<file path="src/rtl/flit_assembler.sv">
// Receive-side flit reassembler: per-source packet slots feeding an output FIFO.
// Optional error counter enabled with `define FLIT_ASM_ERR_CNT_EN.
module flit_assembler #(
    parameter int NODE_ID         = 0,
    parameter int NODE_COUNT      = 8,
    parameter int PACKET_ID_WIDTH = 5,
    parameter int QUEUE_DEPTH     = 8,
    parameter int FLIT_PAYLOAD    = 8,
    parameter int MAX_PAYLOAD     = 64,
    parameter int FLIT_WIDTH      = 28,
    localparam int NW             = $clog2(NODE_COUNT),
    localparam int IDXW           = $clog2(MAX_PAYLOAD / FLIT_PAYLOAD)
) (
    input  logic                       clk,
    input  logic                       rst_n,
    input  logic [FLIT_WIDTH-1:0]      flit_in,
    input  logic                       flit_valid,
    output logic                       flit_ready,
    output logic                       pkt_valid,
    input  logic                       pkt_ready,
    output logic [MAX_PAYLOAD-1:0]     pkt_data,
    output logic [IDXW:0]              pkt_len,
    output logic [NW-1:0]              pkt_src,
    output logic [PACKET_ID_WIDTH-1:0] pkt_id,
    output logic [2:0]                 pkt_type,
    output logic [1:0]                 pkt_width,
    output logic                       err,
    output logic [15:0]                err_count
);
    localparam int PW      = $clog2(QUEUE_DEPTH);
    localparam int SRC_LSB = IDXW;
    localparam int ID_LSB  = SRC_LSB + NW;
    localparam int PL_LSB  = ID_LSB + PACKET_ID_WIDTH;
    localparam int WID_LSB = PL_LSB + FLIT_PAYLOAD;
    localparam int TYP_LSB = WID_LSB + 2;
    localparam int DST_LSB = TYP_LSB + 3;
    localparam int MRK_BIT = DST_LSB + NW;

    localparam logic [2:0] T_DMEM_REQ_READ     = 3'd0;
    localparam logic [2:0] T_DMEM_REQ_WRITE    = 3'd1;
    localparam logic [2:0] T_DMEM_RESP_DATA    = 3'd2;
    localparam logic [2:0] T_DMEM_RESP_WRITTEN = 3'd3;
    localparam logic [2:0] T_DMEM_RESP_BAD     = 3'd4;
    localparam logic [2:0] T_IMEM_REQ_READ     = 3'd5;
    localparam logic [2:0] T_IMEM_RESP_DATA    = 3'd6;
    localparam logic [2:0] T_IMEM_RESP_BAD     = 3'd7;

    typedef enum logic {S_IDLE, S_ASM} slot_state_t;

    // flit fields
    logic                       f_marker;
    logic [NW-1:0]              f_dest;
    logic [2:0]                 f_type;
    logic [1:0]                 f_width;
    logic [FLIT_PAYLOAD-1:0]    f_payload;
    logic [PACKET_ID_WIDTH-1:0] f_id;
    logic [NW-1:0]              f_src;
    logic [IDXW-1:0]            f_idx;

    assign f_marker  = flit_in[MRK_BIT];
    assign f_dest    = flit_in[DST_LSB +: NW];
    assign f_type    = flit_in[TYP_LSB +: 3];
    assign f_width   = flit_in[WID_LSB +: 2];
    assign f_payload = flit_in[PL_LSB +: FLIT_PAYLOAD];
    assign f_id      = flit_in[ID_LSB +: PACKET_ID_WIDTH];
    assign f_src     = flit_in[SRC_LSB +: NW];
    assign f_idx     = flit_in[IDXW-1:0];

    // per-source slot state
    slot_state_t                slot_state_reg [NODE_COUNT];
    logic [IDXW-1:0]            slot_next_reg  [NODE_COUNT];
    logic [IDXW:0]              slot_len_reg   [NODE_COUNT];
    logic [2:0]                 slot_type_reg  [NODE_COUNT];
    logic [1:0]                 slot_width_reg [NODE_COUNT];
    logic [PACKET_ID_WIDTH-1:0] slot_id_reg    [NODE_COUNT];
    logic [MAX_PAYLOAD-1:0]     slot_data_reg  [NODE_COUNT];

    // output FIFO
    logic [MAX_PAYLOAD-1:0]     fifo_data_reg  [QUEUE_DEPTH];
    logic [IDXW:0]              fifo_len_reg   [QUEUE_DEPTH];
    logic [NW-1:0]              fifo_src_reg   [QUEUE_DEPTH];
    logic [PACKET_ID_WIDTH-1:0] fifo_id_reg    [QUEUE_DEPTH];
    logic [2:0]                 fifo_type_reg  [QUEUE_DEPTH];
    logic [1:0]                 fifo_width_reg [QUEUE_DEPTH];
    logic [PW-1:0]              head_reg, tail_reg;
    logic [PW:0]                count_reg;

    logic                   xfer, for_me, pop;
    logic                   dec_ok;
    logic [IDXW:0]          dec_len;
    slot_state_t            cur_state, state_sel_next;
    logic                   do_start, do_append, push, err_set, err_reg;
    logic [MAX_PAYLOAD-1:0] asm_data;
    logic [IDXW:0]          last_idx;
    logic [2:0]             push_type;
    logic [1:0]             push_width;

    assign flit_ready = (count_reg < (PW+1)'(QUEUE_DEPTH)) & rst_n;
    assign xfer       = flit_valid & flit_ready;
    assign for_me     = f_marker & (f_dest == NW'(NODE_ID));
    assign pkt_valid  = (count_reg != '0);
    assign pop        = pkt_valid & pkt_ready;

    // Packet length in flits, decided by the head (idx 0) flit.
    always_comb begin
        dec_ok  = 1'b1;
        dec_len = (IDXW+1)'(1);
        case (f_type)
            T_DMEM_RESP_WRITTEN, T_DMEM_RESP_BAD, T_IMEM_RESP_BAD: dec_len = (IDXW+1)'(1);
            T_DMEM_REQ_READ, T_IMEM_REQ_READ:                      dec_len = (IDXW+1)'(4);
            T_DMEM_REQ_WRITE, T_DMEM_RESP_DATA: begin
                case (f_width)
                    2'b00:   dec_len = (IDXW+1)'(5);
                    2'b01:   dec_len = (IDXW+1)'(6);
                    2'b10:   dec_len = (IDXW+1)'(8);
                    default: dec_ok  = 1'b0;
                endcase
            end
            T_IMEM_RESP_DATA:                                      dec_len = (IDXW+1)'(8);
            default:                                               dec_ok  = 1'b0;
        endcase
    end

    // Slot FSM next-state for the slot addressed by the incoming flit.
    always_comb begin
        cur_state      = slot_state_reg[f_src];
        state_sel_next = cur_state;
        last_idx       = slot_len_reg[f_src] - (IDXW+1)'(1);
        do_start       = 1'b0;
        do_append      = 1'b0;
        push           = 1'b0;
        err_set        = 1'b0;
        if (xfer) begin
            if (!for_me) begin
                err_set = 1'b1;
            end else if (f_idx == '0) begin
                // a fresh head flit always wins over a partial packet
                if (cur_state == S_ASM) err_set = 1'b1;
                if (!dec_ok) begin
                    err_set        = 1'b1;
                    state_sel_next = S_IDLE;
                end else if (dec_len == (IDXW+1)'(1)) begin
                    push           = 1'b1;
                    state_sel_next = S_IDLE;
                end else begin
                    do_start       = 1'b1;
                    state_sel_next = S_ASM;
                end
            end else if (cur_state == S_ASM && f_idx == slot_next_reg[f_src] &&
                         f_id == slot_id_reg[f_src]) begin
                do_append = 1'b1;
                if ({1'b0, f_idx} == last_idx) begin
                    push           = 1'b1;
                    state_sel_next = S_IDLE;
                end
            end else begin
                err_set        = 1'b1;
                state_sel_next = S_IDLE;
            end
        end
    end

    always_comb begin
        asm_data = (f_idx == '0) ? '0 : slot_data_reg[f_src];
        asm_data[int'(f_idx)*FLIT_PAYLOAD +: FLIT_PAYLOAD] = f_payload;
        push_type  = (f_idx == '0) ? f_type  : slot_type_reg[f_src];
        push_width = (f_idx == '0) ? f_width : slot_width_reg[f_src];
    end

    always_ff @(posedge clk or negedge rst_n) begin
        if (!rst_n) begin
            for (int i = 0; i < NODE_COUNT; i++) begin
                slot_state_reg[i] <= S_IDLE;
                slot_next_reg[i]  <= '0;
                slot_len_reg[i]   <= '0;
                slot_type_reg[i]  <= '0;
                slot_width_reg[i] <= '0;
                slot_id_reg[i]    <= '0;
                slot_data_reg[i]  <= '0;
            end
            err_reg <= 1'b0;
        end else begin
            err_reg <= err_set;
            if (xfer && for_me) slot_state_reg[f_src] <= state_sel_next;
            if (do_start) begin
                slot_next_reg[f_src]  <= (IDXW)'(1);
                slot_len_reg[f_src]   <= dec_len;
                slot_type_reg[f_src]  <= f_type;
                slot_width_reg[f_src] <= f_width;
                slot_id_reg[f_src]    <= f_id;
            end
            if (do_append) slot_next_reg[f_src] <= f_idx + (IDXW)'(1);
            if (do_start || do_append) slot_data_reg[f_src] <= asm_data;
        end
    end

    // Head entry is read straight from flops, so pkt_* stay put until popped.
    always_ff @(posedge clk or negedge rst_n) begin
        if (!rst_n) begin
            for (int i = 0; i < QUEUE_DEPTH; i++) begin
                fifo_data_reg[i]  <= '0;
                fifo_len_reg[i]   <= '0;
                fifo_src_reg[i]   <= '0;
                fifo_id_reg[i]    <= '0;
                fifo_type_reg[i]  <= '0;
                fifo_width_reg[i] <= '0;
            end
            head_reg  <= '0;
            tail_reg  <= '0;
            count_reg <= '0;
        end else begin
            if (push) begin
                fifo_data_reg[tail_reg]  <= asm_data;
                fifo_len_reg[tail_reg]   <= {1'b0, f_idx} + (IDXW+1)'(1);
                fifo_src_reg[tail_reg]   <= f_src;
                fifo_id_reg[tail_reg]    <= f_id;
                fifo_type_reg[tail_reg]  <= push_type;
                fifo_width_reg[tail_reg] <= push_width;
                tail_reg                 <= tail_reg + (PW)'(1);
            end
            if (pop) head_reg <= head_reg + (PW)'(1);
            case ({push, pop})
                2'b10:   count_reg <= count_reg + (PW+1)'(1);
                2'b01:   count_reg <= count_reg - (PW+1)'(1);
                default: count_reg <= count_reg;
            endcase
        end
    end

    assign pkt_data  = fifo_data_reg[head_reg];
    assign pkt_len   = fifo_len_reg[head_reg];
    assign pkt_src   = fifo_src_reg[head_reg];
    assign pkt_id    = fifo_id_reg[head_reg];
    assign pkt_type  = fifo_type_reg[head_reg];
    assign pkt_width = fifo_width_reg[head_reg];
    assign err       = err_reg;

`ifdef FLIT_ASM_ERR_CNT_EN
    logic [15:0] err_count_reg;
    always_ff @(posedge clk or negedge rst_n) begin
        if (!rst_n)
            err_count_reg <= '0;
        else if (err_set && err_count_reg != 16'hFFFF)
            err_count_reg <= err_count_reg + 16'd1;
    end
    assign err_count = err_count_reg;
`else
    assign err_count = '0;
`endif

endmodule
</file>
<file path="config.mk">
export PLATFORM = ihp-sg13g2
export DESIGN_NAME = flit_assembler
export DESIGN_NICKNAME = d
export VERILOG_FILES = /design/src/rtl/flit_assembler.sv
export SDC_FILE = /design/constraint.sdc
export NUM_CORES = 2
export LEC_CHECK = 0
export BUFFER_PORTS_ARGS = -buffer_cell sg13g2_buf_2
export CAP_MARGIN = 15
export CORE_UTILIZATION = 25
export DETAILED_ROUTE_END_ITERATION = 7
export HOLD_SLACK_MARGIN = 0.03
export PLACE_DENSITY = 0.48
export SYNTH_ARGS = -nofsm -noshare
export SYNTH_HDL_FRONTEND = slang
export SYNTH_SLANG_ARGS = --single-unit
</file>
<file path="constraint.sdc">
create_clock -name clk -period 2.85 [get_ports clk]
set_input_delay 0.285 -clock clk [delete_from_list [all_inputs] [get_ports clk]]
set_output_delay 0.285 -clock clk [all_outputs]
set_load 0.1 [all_outputs]
</file>
==> results.md <==
Run status:
- The flow ran to the end, but the final reports show violations.
- The final reports fail on fanout limit.

Min path:
- The startpoint of the worst hold path is flit_in[20].
- The endpoint with the worst hold slack is slot_width_reg[11].
- The worst hold path belongs to the class in2reg.
- The worst hold path passes through 3 cells.

Run:
- The number of maximum-capacitance violations is 0.

Global route:
- The number of global-route vias before repair is ~42000.
- The total global routing overflow is 0.
- The largest net degree at the start of global routing is 17.
- The first global-routing pass estimated between 300 and 400 mm of wire.
- For this run, the total global-route usage over all layers was measured as 0.0650.
- The initial antenna violation count is 5.

Synth:
- Summing every instance area after synthesis gives between 100000 and 150000 sq um.
- The cell count after synthesis came out at ~4400.
- The unique cell type count in the Yosys netlist is 37.
- The proportion of synthesized chip area in sequential cells is 0.582.
- The share of synthesized area in the top cell type comes to 0.582.
- The yosys synthesis warning count is 1.
- By area the synthesized netlist is led by sg13g2_dfrbpq_1 (58%), sg13g2_mux2_1 (21%), sg13g2_mux4_1 (6.1%).
- The synthesized design contains between 1000 and 1500 register bits.
- After synthesis, the mean cell area works out to 25.1 sq um.
- Of all cell types, the one taking the most synthesized area is sg13g2_dfrbpq_1.

Timing:
- The max-slew violation count was 0.
- The worst pin sits at a relative slew slack of 0.692.
- The final critical-path share of the clock period is 0.893.
- Setup repair after global routing left no endpoint under its margin.
- For the final database, setup skew stands at 0.0220 ns.
- The shortest clock period the worst path allows after layout is about 2.5 ns.
- The actual slew at the worst max-slew pin is around 0.77 ns.
- Based on the critical path, the design can be clocked at up to around 0.39 GHz.
- The number of max-fanout violations in the final report is 1.
- Setup violations remaining at the end of the flow were counted as 0.
- The final hold violation count is 0.

Setup path:
- The biggest fanout along the worst timing path is 8.
- The cell with the largest stage delay on the worst path is sg13g2_nor3_2.
- The critical path goes through buf_2 -> buf_4 -> buf_8 -> buf_1 -> mux2_1 -> and2_1 -> a221oi_1 -> xor2_1 -> nand3b_1 -> nor4_2 -> a21oi_2 -> buf_1 -> nor3_2 -> buf_8 -> buf_4 -> mux2_1.
- The delay of the slowest critical-path stage is 0.27 ns.
- The worst reg2reg path endpoint is fifo_src_reg[6].
- STA puts the critical path data required time at 3.17 ns.
- The data arrival time of the critical path is between 2 and 3 ns.
- STA classifies the critical path startpoint as an input port.
- The critical path is of the in2reg type.
- The worst-case reg-to-reg path depth is 13.
- STA classifies the critical path endpoint as a flop.
- In this run the register-to-register setup slack is 0.36 ns.
- The launch point of the worst reg-to-reg path is slot_next_reg[9].

Clock network:
- The clock-pin slew on the worst setup and hold paths is 0.03 ns.
- For this design, the sink count on the clock tree is 1315.
- The number of buffers created by CTS is 214.
- The clock insertion delay at the later pin of the skew report is 0.45 ns.
- The buffer depth of the longest clock path is 4.
- The cell sitting at the root of the clock tree is a sg13g2_buf_16.
- The TritonCTS clock tree is built.
- In this run the number of H-tree levels came out at 5.

Place:
- Summing all placed instances gives a cell area of 119000 sq um.
- Once placement completed, the tool counted placed cells totaling ~5000.
- Input and output buffers added on the ports amount to around 120.
- The half-perimeter wire length after placement is between 150 and 200 mm.
- The routability congestion estimate from global placement is ~0.46.

Floorplan:
- The initial utilization of the core area, before any placement, comes to 0.252.
- The floorplan step set the die height to approximately 700 um.
- The tapcell count is 0.
- The top-level I/O count is about 130.
- The core region is 440000 sq um.
- In this run the horizontal extent of the chip is approximately 700 um.
- In this run the core area contains 175 standard-cell rows.
- The overall die area is between 400000 and 500000 sq um.

Drt:
- The number of DRC markers after the initial detailed-route iteration is 1465.
- The post-detailed-route DRC marker count is 0.
- The number of routed nets with antenna violations is 0.
- The post-detailed-route via-to-cell ratio is 7.23.
- After detailed routing, the average wire length per cell comes to between 40 and 50 um.
- For this block, the routed nets add up to 252 mm of wire.
- The total via count in the routed design is 37633.
- The first TritonRoute pass finished after 5 iterations.

Final layout:
- The net count of the finished layout is around 5200.
- After filler insertion, the fill cell instance count of the layout stands at about 28000.
- The area added between synthesis and finish is 16.2%.
- The antenna diode instance count is 0.
- In the final layout, the share of cells above drive strength 1 is 0.146.
- The final cell count without fillers is 5206.
- The finished cells cover 129000 sq um.

Power:
- The static power due to leakage is just over 20000 nW.
- Dividing total power by cell area gives a power density of roughly 370 nW/um^2.
- VDD sags by at most about 8.4 mV.
routing by layer:
layer / wire length [um] / part of all wire / global-route usage / vias to the layer above
Metal4: 2530 / 0.010 / 0.000688 / 8
Metal3: 124000 / 0.49 / 0.117 / 341
Metal1: - / - / - / 18869
Metal5: 47 / 0.00019 / 0 / -
Metal2: 125000 / 0.50 / 0.143 / 18415
how the worst max path moves through the flow:
| stage | startpoint | to | cells past startpoint |
|---|---|---|---|
| after detailed placement | flit_in[3] | fifo_width_reg[4] | 17 |
| after floorplan | rst_n | fifo_len_reg[0] | 11 |
| after global routing | head_reg[0] | pkt_id[3] | 6 |
| final | flit_in[3] | fifo_src_reg[6] | 16 |
| after global placement | flit_in[3] | fifo_type_reg[7] | 17 |
| after CTS | head_reg[2] | pkt_data[47] | 4 |
critical path, delay by kind of cell:
kind,cells,cell delay [ns]
xor gates and xnor gates,1,0.18
buffers and inverters,7,0.99
and+or+nand+nor,4,0.74
muxes,2,0.36
AOI/OAI and AO/OA,2,0.31
synthesized netlist by cell type, drive strengths merged:
master  instances
mux2         1304
a22oi         245
or4             2
nand2b         29
xor2            5
nor2b          20
buf           540
nand4          24
nor3           15
a21o           13
xnor2          13
nor2          194
nand2          90
and3            4
nand3b          2
a221oi         17
and2           15
tielo           1
inv            21
and4           39
dfrbpq       1315
nor4            7
o21ai         133
nand3          26
or2             4
a21oi         162
mux4          176
or3             2
power breakdown:
part           total [mW]  internal [mW]  switching [mW]
logic                5.16           3.06            2.09
registers            25.2           25.1           0.103
clock network        17.1           11.2            5.89
through the flow:
stage          power (mW)  worst slack, ns  setup TNS (ns)  hold WS (ns)   util
6_report             47.5            0.306               0         0.238  0.293
5_1_grt              48.6           0.0209               0        0.0385  0.293
4_1_cts              47.7           0.0582               0        0.0514  0.293
3_5_place_dp         30.6           -0.252          -18.74         0.276  0.270
3_3_place_gp         30.6           -0.239          -19.80         0.272  0.270
2_1_floorplan        29.2            0.353               0         0.260      -
logic make-up (layout without fill, tap and decap cells):
kind of cell	after synthesis	after routing	share of synthesized area
other	1	16	0.0000655
multiplexers	1480	1480	0.274
AO/OA/AOI/OAI	570	570	0.0519
buffers and inverters	561	1334	0.0523
XOR/XNOR	18	18	0.00236
flip-flops	1315	1315	0.582
AND/OR/NAND/NOR	473	473	0.0374
cells in the final DEF (no fill, tap or decap), types with 16 or more instances in the layout:
| master | count |
|---|---|
| sg13g2_dfrbpq_1 | 1314 |
| sg13g2_buf_8 | 167 |
| sg13g2_nand3_1 | 26 |
| sg13g2_nor2b_1 | 20 |
| sg13g2_nand4_1 | 24 |
| sg13g2_nand2_1 | 89 |
| sg13g2_a22oi_1 | 245 |
| sg13g2_inv_1 | 20 |
| sg13g2_nand2b_1 | 29 |
| sg13g2_buf_4 | 65 |
| sg13g2_nor2_1 | 194 |
| sg13g2_buf_1 | 553 |
| sg13g2_tielo | 16 |
| sg13g2_mux4_1 | 176 |
| sg13g2_and4_1 | 39 |
| sg13g2_a221oi_1 | 17 |
| sg13g2_mux2_1 | 1304 |
| sg13g2_o21ai_1 | 133 |
| sg13g2_buf_16 | 270 |
| sg13g2_buf_2 | 248 |
| sg13g2_a21oi_1 | 161 |
area by class of cell:
class / count / area, sq um / area share
tie: 16 / 116 / 0.000902
inverter: 21 / 120 / 0.000930
clock buffer: 220 / 9960 / 0.0773
timing repair buffer: 1092 / 13600 / 0.106
clock inverter: 1 / 7.26 / 0.0000564
multi-input combinational: 2541 / 40500 / 0.315
sequential: 1315 / 64400 / 0.500
timing repair:
| action | 4_1_cts | 5_1_grt |
|---|---|---|
| gates resized for setup | 0 | 1 |
| setup buffers | 0 | 0 |
| endpoints found under the setup margin | 0 | 13 |
| hold buffers | 9 | 0 |
| endpoints found under the hold margin | 21 | 0 |
(Power assumes the default switching activity.)
